<file path="src/rtl/m_uart_rx_pkg.sv">
// rtl/m_uart_rx_pkg.sv - shared UART encodings: receiver states and bus bit positions
package m_uart_rx_pkg;

    typedef enum logic [1:0] {
        ST_IDLE  = 2'd0,
        ST_START = 2'd1,
        ST_DATA  = 2'd2,
        ST_STOP  = 2'd3
    } rx_state_e;

    // Status bits returned on DAT_O
    localparam int DO_VALID = 8;
    localparam int DO_FERR  = 9;
    localparam int DO_OVR   = 10;

    // Control bits taken from DAT_I on a write
    localparam int DI_CLRFERR = 9;
    localparam int DI_CLROVR  = 10;
    localparam int DI_FLUSH   = 11;

endpackage

</file>
<file path="src/rtl/m_uart_rx_if.sv">
// rtl/m_uart_rx_if.sv - Wishbone IO responder bundle for the UART receiver
interface m_uart_rx_if;
    logic        STB_I;
    logic        WE_I;
    logic [31:0] DAT_I;
    logic [31:0] DAT_O;
    logic        ACK_O;

    modport master (output STB_I, WE_I, DAT_I, input DAT_O, ACK_O);
    modport slave  (input STB_I, WE_I, DAT_I, output DAT_O, ACK_O);
endinterface

</file>
<file path="src/rtl/m_uart_rxfifo.sv">
// rtl/m_uart_rxfifo.sv - synchronous byte FIFO; a pop frees a slot for a same-cycle push when full
module m_uart_rxfifo #(
    parameter int AW = 2
) (
    input  logic          clk_i,
    input  logic          rstn_i,
    input  logic          push_i,
    input  logic          pop_i,
    input  logic          flush_i,
    input  logic [7:0]    data_i,
    output logic [7:0]    head_o,
    output logic [AW:0]   count_o,
    output logic          full_o,
    output logic          empty_o
);
    localparam int DEPTH = 1 << AW;
    localparam logic [AW:0] FULL_CNT = (AW+1)'(DEPTH);

    logic [7:0]    mem_q [DEPTH];
    logic [AW-1:0] wptr_q;
    logic [AW-1:0] rptr_q;
    logic [AW:0]   cnt_q;
    logic          pop_en;
    logic          push_en;

    assign empty_o = (cnt_q == '0);
    assign full_o  = (cnt_q == FULL_CNT);
    assign count_o = cnt_q;
    assign head_o  = mem_q[rptr_q];
    assign pop_en  = pop_i & ~empty_o;
    assign push_en = push_i & (~full_o | pop_en);

    always_ff @(posedge clk_i) begin
        if (!rstn_i || flush_i) begin
            wptr_q <= '0;
            rptr_q <= '0;
            cnt_q  <= '0;
        end else begin
            if (push_en) wptr_q <= wptr_q + 1'b1;
            if (pop_en)  rptr_q <= rptr_q + 1'b1;
            cnt_q <= cnt_q + {{AW{1'b0}}, push_en} - {{AW{1'b0}}, pop_en};
        end
    end

    // When full, wptr equals rptr: the popped head slot is the one overwritten
    always_ff @(posedge clk_i) begin
        if (push_en && !flush_i) mem_q[wptr_q] <= data_i;
    end

endmodule

</file>
<file path="src/rtl/m_uart_rx.sv">
// rtl/m_uart_rx.sv - 8N1 UART receiver with byte FIFO behind a zero-wait Wishbone responder
module m_uart_rx
    import m_uart_rx_pkg::*;
#(
    parameter int CLKDIV = 104,
    parameter int FIFOAW = 2
) (
    input  logic        CLK_I,
    input  logic        RST_I,
    input  logic        usartRX,
    m_uart_rx_if.slave  wb
);
    localparam logic [11:0] HALF_CNT = 12'(CLKDIV/2 - 1);
    localparam logic [11:0] BIT_CNT  = 12'(CLKDIV - 1);

    logic [1:0]  sync_q;
    logic [1:0]  vld_q;
    logic        rxs_d_q;
    logic        armed_q;
    rx_state_e   state_q;
    logic [11:0] cnt_q;
    logic [2:0]  bit_q;
    logic [7:0]  shreg_q;
    logic        ferr_q, ferr_d;
    logic        ovr_q, ovr_d;

    logic        rxs, start, push, rd, wr, pop, flush;
    logic [7:0]  head;
    logic        full, empty;
    logic [FIFOAW:0] fifo_count_unused;
    logic [31:0] dat_o;
    logic        unused_dat;

    assign rxs   = sync_q[1];
    // Only a high level seen on the real pin arms start detection, so a line
    // held low across reset release cannot fake a start edge.
    assign start = armed_q & rxs_d_q & ~rxs;
    assign push  = (state_q == ST_STOP) && (cnt_q == '0);
    assign rd    = wb.STB_I & ~wb.WE_I;
    assign wr    = wb.STB_I & wb.WE_I;
    assign pop   = rd & ~empty;
    assign flush = wr & wb.DAT_I[DI_FLUSH];

    assign ferr_d = (push & ~rxs) | (ferr_q & ~(wr & wb.DAT_I[DI_CLRFERR]));
    assign ovr_d  = (push & full & ~pop) | (ovr_q & ~(wr & wb.DAT_I[DI_CLROVR]));

    always_ff @(posedge CLK_I) begin
        if (!RST_I) begin
            sync_q  <= 2'b11;
            vld_q   <= 2'b00;
            rxs_d_q <= 1'b1;
            armed_q <= 1'b0;
            ferr_q  <= 1'b0;
            ovr_q   <= 1'b0;
        end else begin
            sync_q  <= {sync_q[0], usartRX};
            vld_q   <= {vld_q[0], 1'b1};
            rxs_d_q <= rxs;
            armed_q <= armed_q | (vld_q[1] & rxs);
            ferr_q  <= ferr_d;
            ovr_q   <= ovr_d;
        end
    end

    always_ff @(posedge CLK_I) begin
        if (!RST_I) begin
            state_q <= ST_IDLE;
            cnt_q   <= '0;
            bit_q   <= '0;
            shreg_q <= '0;
        end else begin
            case (state_q)
                ST_IDLE: if (start) begin
                    state_q <= ST_START;
                    cnt_q   <= HALF_CNT;
                end
                ST_START: if (cnt_q == '0) begin
                    state_q <= rxs ? ST_IDLE : ST_DATA;
                    cnt_q   <= BIT_CNT;
                    bit_q   <= '0;
                end else cnt_q <= cnt_q - 1'b1;
                ST_DATA: if (cnt_q == '0) begin
                    shreg_q <= {rxs, shreg_q[7:1]};
                    cnt_q   <= BIT_CNT;
                    bit_q   <= bit_q + 1'b1;
                    if (bit_q == 3'd7) state_q <= ST_STOP;
                end else cnt_q <= cnt_q - 1'b1;
                ST_STOP: if (cnt_q == '0) state_q <= ST_IDLE;
                         else cnt_q <= cnt_q - 1'b1;
                default: state_q <= ST_IDLE;
            endcase
        end
    end

    m_uart_rxfifo #(.AW(FIFOAW)) u_fifo (
        .clk_i   (CLK_I),
        .rstn_i  (RST_I),
        .push_i  (push),
        .pop_i   (pop),
        .flush_i (flush),
        .data_i  (shreg_q),
        .head_o  (head),
        .count_o (fifo_count_unused),
        .full_o  (full),
        .empty_o (empty)
    );

    always_comb begin
        dat_o = '0;
        if (RST_I && wb.STB_I) begin
            dat_o[7:0]     = empty ? 8'h00 : head;
            dat_o[DO_VALID] = ~empty;
            dat_o[DO_FERR]  = ferr_q;
            dat_o[DO_OVR]   = ovr_q;
        end
    end

    assign wb.DAT_O   = dat_o;
    assign wb.ACK_O   = wb.STB_I;
    assign unused_dat = ^{wb.DAT_I[31:12], wb.DAT_I[8:0]};

endmodule

</file>
<file path="src/flat_wrapper.sv">
// flat-port wrapper written by rule: the top's interface ports become plain ports
module m_uart_rx_flat import m_uart_rx_pkg::*;
#(
    parameter int CLKDIV = 104,
    parameter int FIFOAW = 2
)
  (CLK_I, RST_I, usartRX, wb_STB_I, wb_WE_I, wb_DAT_I, wb_DAT_O, wb_ACK_O);
  m_uart_rx_if wb_i ();
  input  logic CLK_I;
  input  logic RST_I;
  input  logic usartRX;
  input wire logic [$bits(wb_i.STB_I)-1:0] wb_STB_I;
  input wire logic [$bits(wb_i.WE_I)-1:0] wb_WE_I;
  input wire logic [$bits(wb_i.DAT_I)-1:0] wb_DAT_I;
  output wire logic [$bits(wb_i.DAT_O)-1:0] wb_DAT_O;
  output wire logic [$bits(wb_i.ACK_O)-1:0] wb_ACK_O;
  assign wb_i.STB_I = wb_STB_I;
  assign wb_i.WE_I = wb_WE_I;
  assign wb_i.DAT_I = wb_DAT_I;
  assign wb_DAT_O = wb_i.DAT_O;
  assign wb_ACK_O = wb_i.ACK_O;
  m_uart_rx #(.CLKDIV(CLKDIV), .FIFOAW(FIFOAW)) u_core (.CLK_I(CLK_I), .RST_I(RST_I), .usartRX(usartRX), .wb(wb_i));
endmodule
</file>
<file path="config.mk">
export PLATFORM = ihp-sg13g2
export DESIGN_NAME = m_uart_rx_flat
export DESIGN_NICKNAME = d
export VERILOG_FILES = /design/src/rtl/m_uart_rx_pkg.sv /design/src/rtl/m_uart_rx_if.sv /design/src/rtl/m_uart_rxfifo.sv /design/src/rtl/m_uart_rx.sv /design/src/flat_wrapper.sv
export SDC_FILE = /design/constraint.sdc
export NUM_CORES = 1
export LEC_CHECK = 0
export BUFFER_PORTS_ARGS = -buffer_cell sg13g2_buf_2
export CAP_MARGIN = 5
export CORE_ASPECT_RATIO = 0.75
export CORE_UTILIZATION = 51
export CTS_CLUSTER_SIZE = 5
export DETAILED_ROUTE_END_ITERATION = 6
export PLACE_DENSITY = 0.77
export SLEW_MARGIN = 20
export SYNTH_ARGS = -nofsm -noshare
export SYNTH_HDL_FRONTEND = slang
export SYNTH_SLANG_ARGS = --single-unit
</file>
<file path="constraint.sdc">
create_clock -name CLK_I -period 1.4 [get_ports CLK_I]
set_input_delay 0.28 -clock CLK_I [delete_from_list [all_inputs] [get_ports CLK_I]]
set_output_delay 0.28 -clock CLK_I [all_outputs]
set_load 0.005 [all_outputs]
</file>
==> qor.txt, run 1 <==
Outcome = finished, violations left
Failing checks = max-fanout violations
PwrDens = 550 nW/um2
Worst Path Required = 1.61 ns
Initial antenna violation count = 0
Drc violations = 0
Input/output buffers = 19
Share of cells above drive strength 1 = 13.0%
Critical Path Fanout Max = 4
First-pass GRT wire length = 18.8 mm
CTS Hold Bufs = 0
Dominant synthesized flop cell = dfrbpq_1
CTS tree = done
Htree depth = 4
Syn Area/Cell = 19.1 um2
Seq/Total Area, Yosys = 54.0%
Most frequent cells in the layout = tiehi (74), dfrbpq_1 (69), buf_1 (52), mux2_1 (41), buf_2 (27)
Gpl congestion = 0.490
Clock latency on the worst-skew pair = 0.33 ns
Reg2reg path depth = 8
Die Wd = 167 um
DIE AREA = 22500 um2
Total number of vias = 2803
DRT antenna net count = 0
Yosys warns = 1
Remaining global-route overflow = 0
Clock sinks = 74
Metal2 capacity usage during global routing = 19.2%
Gr busiest metal = Metal2
Core area = 12500 um2
Max-cap violations = 0
Type of the worst min-delay path = in -> reg
DIE HEIGHT = 134 um
Largest net degree at the start of global routing = 17
Worst EP arrival = 1.58 ns
Metal4 usage = 0%
Post-Syn Instances = 351
Routed wire per std cell = 22.7 um
Slew headroom = 90.4%
Area Overhead vs Synth = 24.6%
N_taps = 0
Tightest Pin Transition = 0.242 ns
Post-route cell area = 8360 um2
Starting Density = 53.8%
Setup crit end = u_core.u_fifo.mem_q[3][4]
VDD IR-drop max = 4750 uV
Reg clk slew, reported paths = 0.03 ns
Antenna Cells = 0
Min cycle time layout = 1.37 ns
RSZ-0062 raised after global routing = true
Setup Crit Path Kind = reg -> reg
Final setup fails = 0
GRT Total Usage = 7.42%
Final worst-path cycle share = 97.7%
Setup TNS = 0 ns
Post-synthesis register bit count = 74
Crit path capture type = flop
Clock Path Buffers = 2
Max-fanout violation count = 1
Hpwl dp = 8.34 mm
Final Max Tran Viols = 0
Total CTS buffers = 17
Pre-antenna DRT Iters = 4
Reg-to-reg slack, setup = 0.03 ns
Leak Pwr = 303 nW
Most common cell after layout, fill and taps aside = tiehi
DP Area = 7640 um2
Top-Level Pins = 70
Final Hold Vio Count = 0
Clk root buf = buf_4
Netlist area before placement = 6710 um2
DRT iter0 DRCs = 175
Detailed Route WL = 11.8 mm
CP startpoint = u_core.cnt_q[7]
Clock Skew = 0.00424 ns
Drt via density = 5.42
Fin nets = 541
Vias in the first global route = 2920
# rows = 25
Hold Path Origin = usartRX
RR Endpoint = u_core.u_fifo.mem_q[3][4]
Synth cell types = 33
CP startpoint kind = flop
Max Clk Rate = 0.731 GHz
Worst reg2reg path startpoint = u_core.cnt_q[7]
Metal3 Resource Use GR = 11.5%
## sequential cells by signal, summed over array words and instances, names as in the netlist, named ones only
register	cells
u_core.ovr_q	1
u_core.u_fifo.wptr_q	2
u_core.shreg_q	8
u_core.u_fifo.mem_q	32
u_core.u_fifo.rptr_q	2
u_core.bit_q	3
u_core.cnt_q	12
u_core.u_fifo.count_o	3
u_core.rxs_d_q	1
u_core.ferr_q	1
u_core.sync_q	2
u_core.state_q	2
u_core.vld_q	2
u_core.armed_q	1
## critical path: stages, from the launching register on
cell and delay (ns):
dfrbpq_1 0.18, or4_1 0.23, buf_2 0.09, nor2_2 0.05, nand4_1 0.13, buf_2 0.13
or3_2 0.20, buf_8 0.10, mux2_1 0.13
## per-layer routing
layer	up-vias	part of all wire, %	wire, um
Metal1	1505	-	-
Metal2	1243	54	6380
Metal3	55	44	5150
Metal4	0	1.9	228
Metal5	-	0	0
## stage by stage
stage	hold slack [ns]	worst slack [ns]	std cells	total power, mW	utilization, %
finish	0.119	0.0318	517	4.60	67.0
global route	0.0931	-0.0583	517	4.73	67.0
CTS	0.111	-0.00548	505	4.60	65.9
detailed placement	0.258	-0.0193	467	3.06	61.3
global placement	0.250	0.00363	467	3.05	61.3
floorplan	0.249	-0.0375	444	3.02	-
## cell type report
type                       count  area [um2]
tie                           95         689
clock buffer                  26         457
clock inverter                 6        32.7
sequential                    74        3630
multi-input combinational    226        2770
timing repair buffer          76         699
inverter                      14        76.2
fill                         593        4110
## repair_timing
| action | 4_1_cts | 5_1_grt |
|---|---|---|
| resized for setup | 7 | 8 |
| setup endpoints to repair | 17 | 62 |
| setup buffers | 6 | 13 |
| pin swaps | 2 | 12 |
## report_power, final
group          internal, mW  total [mW]  switching [mW]
Combinational        0.0519       0.174           0.122
Sequential             2.87        2.87         0.00640
Clock                 0.945        1.55           0.606
Total                  3.86        4.60           0.734
## how the worst min path moves through the flow
stage,to,slack [ns],cells after the start
floorplan,u_core.vld_q[1],0.25,1
global placement,u_core.vld_q[1],0.25,1
detailed placement,u_core.vld_q[1],0.26,1
CTS,u_core.sync_q[0],0.11,2
global route,u_core.sync_q[0],0.09,2
finish,u_core.sync_q[0],0.12,2
## synthesized netlist by cell type, types with 3 or more instances
library cell / number / area, um2
dfrbpq_1: 74 / 3630
mux2_1: 41 / 744
buf_1: 34 / 247
a21oi_1: 22 / 200
and2_1: 21 / 191
nand2_1: 21 / 152
nor2_1: 21 / 152
o21ai_1: 18 / 163
inv_1: 14 / 76.2
nand3_1: 13 / 118
nor3_1: 11 / 99.8
mux4_1: 8 / 305
nand2b_1: 6 / 54.4
nand4_1: 6 / 65.3
or4_1: 5 / 72.6
a221oi_1: 4 / 58.1
nor2b_1: 3 / 27.2
nor3_2: 3 / 49.0
nor4_1: 3 / 32.7
xnor2_1: 3 / 43.5
## cells by family after synthesis
kind of cell / synth area share, %
AND/OR/NAND/NOR: 17.2
flip-flops: 54.0
multiplexers: 15.6
buffers and inverters: 5.03
AO/OA/AOI/OAI: 6.98
XOR/XNOR: 0.866
other: 0.216
(Power assumes the default switching activity.)
==> run 2, diff against run 1 <==
==> constraint.sdc (replaced) <==
create_clock -name CLK_I -period 1.4 [get_ports CLK_I]
set_input_delay 0.35 -clock CLK_I [delete_from_list [all_inputs] [get_ports CLK_I]]
set_output_delay 0.35 -clock CLK_I [all_outputs]
set_load 0.005 [all_outputs]
==> run 2 against run 1 <==
Effect of this change:
- the flow still finishes with violations (max-fanout violations)
- die area unchanged
- clock power about the same
- power grew 0.24%
- sequential power barely moved
- routed wire length is 0.17% lower
- final area is 0.22% lower
- non-clock buffer count shrank 3
- hold slack gained 0.054 ns
- register-to-register slack improved by 0.02 ns
- highest routed layer is now Metal5
- critical endpoint is now wb_DAT_O[7]
- clock skew up 0.0027 ns
- final cell count fell by 0.58%
- fmax fell by 0.45%
==> qor.txt, run 2 (synthesized netlist as in run 1, its figures left out) <==
Clock sinks = 74 (unchanged)
Clk root buf = buf_4 (unchanged)
Critical Path Fanout Max = 8 (was 4)
Final cell count without fillers = 514 (was 517)
Total number of vias = 2811 (was 2803)
Final Max Tran Viols = 0 (unchanged)
Gpl congestion = 0.506 (was 0.490)
Worst reg2reg path startpoint = u_core.cnt_q[7] (unchanged)
DP Area = 7660 um2 (was 7640 um2)
Top reg by flops = u_core.u_fifo.mem_q (unchanged)
Critical-path cell list = buf_16, mux4_1, and2_1, buf_2 (was or4_1, buf_2, nor2_2, nand4_1, buf_2, or3_2, buf_8, mux2_1)
Htree depth = 4 (unchanged)
Final setup fails = 0 (unchanged)
Remaining global-route overflow = 0 (unchanged)
Drc violations = 0 (unchanged)
Drt via density = 5.47 (was 5.42)
N_taps = 0 (unchanged)
VDD IR-drop max = 8500 uV (was 4750 uV)
Final Hold Vio Count = 0 (unchanged)
Pre-antenna DRT Iters = 4 (unchanged)
RSZ-0062 raised after global routing = true (unchanged)
Max reg flops = 32 (unchanged)
Leak Pwr = 308 nW (was 303 nW)
CP startpoint kind = flop (unchanged)
Slew headroom = 91.1% (was 90.4%)
Share of cells above drive strength 1 = 12.8% (was 13.0%)
Detailed Route WL = 11.7 mm (was 11.8 mm)
Outcome = finished, violations left (unchanged)
Final worst-path cycle share = 98.2% (was 97.7%)
CTS tree = done (unchanged)
Largest regs = u_core.u_fifo.mem_q: 32 flops, u_core.cnt_q: 12 flops, u_core.shreg_q: 8 flops (unchanged)
Type of the worst min-delay path = in -> reg (unchanged)
Hpwl dp = 8.48 mm (was 8.34 mm)
Antenna Cells = 0 (unchanged)
DRT antenna net count = 0 (unchanged)
Placed cell count = 468 (was 467)
Worst Path Required = 1.05 ns (was 1.61 ns)
Min cycle time layout = 1.37 ns (about the same)
Failing checks = max-fanout violations (unchanged)
Reg-to-reg slack, setup = 0.05 ns (was 0.03 ns)
Total CTS buffers = 17 (unchanged)
Reg2reg path depth = 6 (was 8)
First-pass GRT wire length = 18.6 mm (was 18.8 mm)
Top-Level Pins = 70 (unchanged)
Reg clk slew, reported paths = 0.03 ns (about the same)
Tightest Pin Transition = 0.224 ns (was 0.242 ns)
Routed wire per std cell = 22.8 um (was 22.7 um)
Most frequent cells in the layout = tiehi (74), dfrbpq_1 (65), buf_1 (54), mux2_1 (41), buf_2 (23) (was tiehi (74), dfrbpq_1 (69), buf_1 (52), mux2_1 (41), buf_2 (27))
Max-fanout violation count = 1 (unchanged)
Die Wd = 167 um (unchanged)
CP max stage cell = dfrbpq_2 (was or4_1)
Starting Density = 53.8% (unchanged)
Max-cap violations = 0 (unchanged)
CTS Hold Bufs = 0 (unchanged)
PwrDens = 553 nW/um2 (was 550 nW/um2)
Setup crit end = wb_DAT_O[7] (was u_core.u_fifo.mem_q[3][4])
Area Overhead vs Synth = 24.4% (was 24.6%)
Pwr Total = 4.61 mW (was 4.60 mW)
Max stage delay on crit path = 0.21 ns (was 0.23 ns)
Setup Crit Path Kind = reg -> out (was reg -> reg)
# rows = 25 (unchanged)
Clock latency on the worst-skew pair = 0.34 ns (was 0.33 ns)
Input/output buffers = 19 (unchanged)
Final Util = 66.9% (was 67.0%)
Post-route cell area = 8340 um2 (was 8360 um2)
Vias in the first global route = 2904 (was 2920)
Core area = 12500 um2 (unchanged)
DIE AREA = 22500 um2 (unchanged)
Most common cell after layout, fill and taps aside = tiehi (unchanged)
Max Clk Rate = 0.728 GHz (was 0.731 GHz)
Worst EP arrival = 1.02 ns (was 1.58 ns)
Clock Path Buffers = 2 (unchanged)
Fin nets = 538 (was 541)
GRT Total Usage = 7.44% (was 7.42%)
DIE HEIGHT = 134 um (unchanged)
Crit path capture type = primary output (was flop)
RR Endpoint = u_core.u_fifo.mem_q[3][4] (unchanged)
Initial antenna violation count = 0 (unchanged)
Clock Skew = 0.00696 ns (was 0.00424 ns)
Largest net degree at the start of global routing = 17 (unchanged)
DRT iter0 DRCs = 242 (was 175)
Setup TNS = 0 ns (unchanged)
## run 2: worst max-delay path: cells and delay by family, from the launching register on
family,cells,cell delay (ns)
buffers and inverters,2,0.17
AND/OR/NAND/NOR,1,0.09
multiplexers,1,0.21
flip-flops,1,0.21
## run 2: repair_timing
item / CTS / global route
resized for setup: 9 / 8
pin swaps: 1 / 12
setup buffers: 4 / 11
endpoints found under the setup margin: 9 / 39
## run 2: power breakdown
part	switching (mW)	total, mW	internal, mW
Clock	0.606	1.55	0.946
Combinational	0.124	0.184	0.0593
Sequential	0.00666	2.87	2.87
## run 2: cell type report
cell class	count	area [um2]
Timing Repair Buffer	73	675
Tie cell	95	689
Multi-Input combinational cell	226	2770
Sequential cell	74	3640
Fill cell	583	4130
Clock buffer	26	457
Inverter	14	76.2
Clock inverter	6	32.7
## run 2: metal layers
| layer | vias to the layer above | share of wire [%] | global-route usage, % | wire [um] |
|---|---|---|---|---|
| Metal1 | 1504 | - | - | - |
| Metal3 | 78 | 45 | 12.1 | 5250 |
| Metal2 | 1226 | 51 | 18.3 | 6040 |
| Metal4 | 3 | 3.6 | 0.209 | 417 |
| Metal5 | - | 0.33 | 0 | 39 |
## run 2: metrics by stage
step	worst slack [ns]	hold slack (ns)
after detailed placement	-0.00866	0.261
after global placement	0.00475	0.257
after floorplan	-0.0406	0.249
after CTS	-0.0180	0.161
final	0.0256	0.173
after global routing	-0.0556	0.151
## run 2: how the worst min path moves through the flow
stage	from	endpoint	slack, ns	cells past startpoint
floorplan	u_core.vld_q[0]	u_core.vld_q[1]	0.25	1
global placement	u_core.vld_q[0]	u_core.vld_q[1]	0.26	1
detailed placement	u_core.vld_q[0]	u_core.vld_q[1]	0.26	1
CTS	usartRX	u_core.sync_q[0]	0.16	2
global route	usartRX	u_core.sync_q[0]	0.15	2
finish	usartRX	u_core.sync_q[0]	0.17	2
==> run 3, diff against run 2 <==
--- a/config.mk
+++ b/config.mk
@@ -8,10 +8,11 @@
 export BUFFER_PORTS_ARGS = -buffer_cell sg13g2_buf_2
 export CAP_MARGIN = 5
 export CORE_ASPECT_RATIO = 0.75
-export CORE_UTILIZATION = 51
+export CORE_UTILIZATION = 60
 export CTS_CLUSTER_SIZE = 5
 export DETAILED_ROUTE_END_ITERATION = 6
-export PLACE_DENSITY = 0.77
+export PLACE_DENSITY = 0.86
+export REMOVE_ABC_BUFFERS = 1
 export SLEW_MARGIN = 20
 export SYNTH_ARGS = -nofsm -noshare
 export SYNTH_HDL_FRONTEND = slang
==> constraint.sdc (replaced) <==
create_clock -name CLK_I -period 1.6 [get_ports CLK_I]
set_input_delay 0.4 -clock CLK_I [delete_from_list [all_inputs] [get_ports CLK_I]]
set_output_delay 0.4 -clock CLK_I [all_outputs]
set_load 0.005 [all_outputs]
==> run 3 against run 2 <==
Effect of this change:
- the run still ends with max-fanout violations unresolved
- power fell by 15%
- clock skew decreased by 0.0019 ns
- setup slack better by 0.076 ns
- critical endpoint is now wb_DAT_O[5]
- largest power group unchanged
==> qor.txt, run 3 (synthesized netlist as in run 1, its figures left out) <==
Min cycle time layout = 1.50 ns
Clock sinks = 74 (unchanged)
Clock Skew = 0.00505 ns (was 0.00696 ns)
Hold Path Origin = usartRX (unchanged)
Max Clk Rate = 0.667 GHz
Total CTS buffers = 17 (unchanged)
Routed wire per std cell = 24.0 um (was 22.8 um)
PwrDens = 490 nW/um2 (was 553 nW/um2)
# rows = 23 (was 25)
Max reg flops = 32 (unchanged)
DIE AREA = 19900 um2 (was 22500 um2)
RSZ-0062 raised after global routing = false (was true)
Type of the worst min-delay path = in -> reg (unchanged)
N_taps = 0 (unchanged)
DRT iter0 DRCs = 218 (was 242)
Crit path capture type = primary output (unchanged)
Worst Path Required = 1.20 ns (was 1.05 ns)
Power share of the sequential group = 64.4% (was 62.4%)
Leak Pwr = 208 nW (was 308 nW)
Input/output buffers = 19 (unchanged)
Fin nets = 511 (was 538)
Part of the power in combinational logic = 3.5% (was 4.0%)
Detailed Route WL = 11.5 mm (was 11.7 mm)
Switching pwr = 598 uW (was 737 uW)
DRT antenna net count = 0 (unchanged)
Clk root buf = buf_4 (unchanged)
Hpwl dp = 8.49 mm (was 8.48 mm)
Worst EP arrival = 1.10 ns (was 1.02 ns)
Final Max Tran Viols = 0 (unchanged)
VDD IR-drop max = 5710 uV (was 8500 uV)
Top-Level Pins = 70 (unchanged)
Drc violations = 0 (unchanged)
RR Endpoint = u_core.u_fifo.mem_q[2][0] (was u_core.u_fifo.mem_q[3][4])
Vias in the first global route = 2892 (was 2904)
Gpl congestion = 0.519 (was 0.506)
Pre-antenna DRT Iters = 4 (unchanged)
Hold depth = 2 (unchanged)
Failing checks = max-fanout violations (unchanged)
Total number of vias = 2740 (was 2811)
Reg clk slew, reported paths = 0.03 ns (about the same)
Critical-path cell list = nor3_2, nor3_2, buf_8, and2_1, buf_2 (was buf_16, mux4_1, and2_1, buf_2)
Final setup fails = 0 (unchanged)
Antenna Cells = 0 (unchanged)
Slew headroom = 89.3% (was 91.1%)
Sw frac = 15.3% (was 16.0%)
Remaining global-route overflow = 0 (unchanged)
Largest net degree at the start of global routing = 17 (unchanged)
Max-fanout violation count = 1 (unchanged)
CP max stage cell = dfrbpq_1 (was dfrbpq_2)
Worst reg2reg path startpoint = u_core.cnt_q[7] (unchanged)
Share of cells above drive strength 1 = 10.9% (was 12.8%)
Clock share of power = 32.1% (was 33.7%)
CP Buf/Inv Count = 2 (unchanged)
Die Wd = 157 um (was 167 um)
Clock Path Buffers = 2 (unchanged)
Htree depth = 4 (unchanged)
Hold slack = 0.248 ns (was 0.173 ns)
Top reg by flops = u_core.u_fifo.mem_q (unchanged)
DIE HEIGHT = 127 um (was 134 um)
Initial antenna violation count = 0 (unchanged)
Core area = 10600 um2 (was 12500 um2)
CTS tree = done (unchanged)
Max stage delay on crit path = 0.23 ns (was 0.21 ns)
Drt via density = 5.73 (was 5.47)
Hold endpoint = u_core.sync_q[0] (unchanged)
Pwr Total = 3.91 mW (was 4.61 mW)
Setup Crit Path Kind = reg -> out (unchanged)
Final Hold Vio Count = 0 (unchanged)
Starting Density = 63.5% (was 53.8%)
Pint = 3.31 mW (was 3.87 mW)
GRT Total Usage = 8.34% (was 7.44%)
First-pass GRT wire length = 18.6 mm (about the same)
Max-cap violations = 0 (unchanged)
Outcome = finished, violations left (unchanged)
Reg-to-reg slack, setup = 0.11 ns (was 0.05 ns)
Largest delay share family, worst path = simple AND/OR/NAND/NOR gates (was flip-flops)
Most used cell, CP = nor3_2
Final worst-path cycle share = 93.7%
Critical Path Fanout Max = 8 (unchanged)
Reg2reg path depth = 7 (was 6)
CP startpoint kind = flop (unchanged)
Most common cell after layout, fill and taps aside = tiehi (unchanged)
Clock latency on the worst-skew pair = 0.33 ns (was 0.34 ns)
Most frequent cells in the layout = tiehi (74), dfrbpq_1 (72), mux2_1 (41), a21oi_1 (22), buf_1 (22) (was tiehi (74), dfrbpq_1 (65), buf_1 (54), mux2_1 (41), buf_2 (23))
Tightest Pin Transition = 0.269 ns (was 0.224 ns)
CTS Hold Bufs = 0 (unchanged)
Area Overhead vs Synth = 18.9% (was 24.4%)
Largest regs = u_core.u_fifo.mem_q: 32 flops, u_core.cnt_q: 12 flops, u_core.shreg_q: 8 flops (unchanged)
[run 3: cell types whose count changed in the layout (fill, tap and decap cells not counted)]
cell      before  now
buf_2         23   20
nand2_2        1    0
nand2_1       20   21
dfrbpq_1      65   72
nor4_1         1    3
buf_4          1    4
buf_8         20   17
buf_16         1    0
dfrbpq_2       9    2
buf_1         54   22
nor4_2         2    0
[run 3: cell type report]
cell class                 instances  area (um2)
tie                               95         689
timing repair buffer              46         408
clock buffer                      17         392
sequential                        74        3630
fill                             443        2590
inverter                          14        76.2
clock inverter                     6        32.7
multi-input combinational        226        2750
[run 3: metal layers]
metal	routed length (um)	GRT usage, %
Metal2	6070	21.2
Metal3	5010	13.0
Metal4	389	0.0687
Metal5	20	0
[run 3: how the worst max path moves through the flow]
stage          cells after the start                      from                         to
2_1_floorplan                      5           u_core.cnt_q[0]          u_core.shreg_q[0]
3_3_place_gp                       8                  wb_STB_I  u_core.u_fifo.mem_q[0][4]
3_5_place_dp                       7                  wb_STB_I  u_core.u_fifo.mem_q[3][2]
4_1_cts                            5  u_core.u_fifo.count_o[1]                wb_DAT_O[5]
5_1_grt                            5  u_core.u_fifo.count_o[2]                wb_DAT_O[5]
6_report                           5  u_core.u_fifo.count_o[2]                wb_DAT_O[5]
[run 3: through the flow]
stage	worst slack, ns	utilization (%)	setup TNS [ns]	std cells	instance area, um2
2_1_floorplan	-0.269	-	-2.05	409	7120
3_3_place_gp	0.0667	71.2	0	454	7520
3_5_place_dp	0.0562	71.2	0	454	7520
4_1_cts	0.0720	75.4	0	477	7960
5_1_grt	0.00958	75.5	0	478	7970
6_report	0.101	75.5	0	478	7970
[run 3: repair_timing]
action / 4_1_cts / 5_1_grt
resized for setup: 3 / 2
endpoints found under the setup margin: 8 / 4
hold endpoints to repair: 0 / 0
setup buffers: 0 / 1
pin swaps: 0 / 1
[run 3: power groups by stage]
stage,Combinational (mW),Sequential [mW],Clock (mW)
6_report,0.137,2.52,1.26
4_1_cts,0.128,2.52,1.28
2_1_floorplan,0.0817,2.54,0
3_3_place_gp,0.125,2.54,0
3_5_place_dp,0.128,2.54,0
5_1_grt,0.156,2.52,1.35
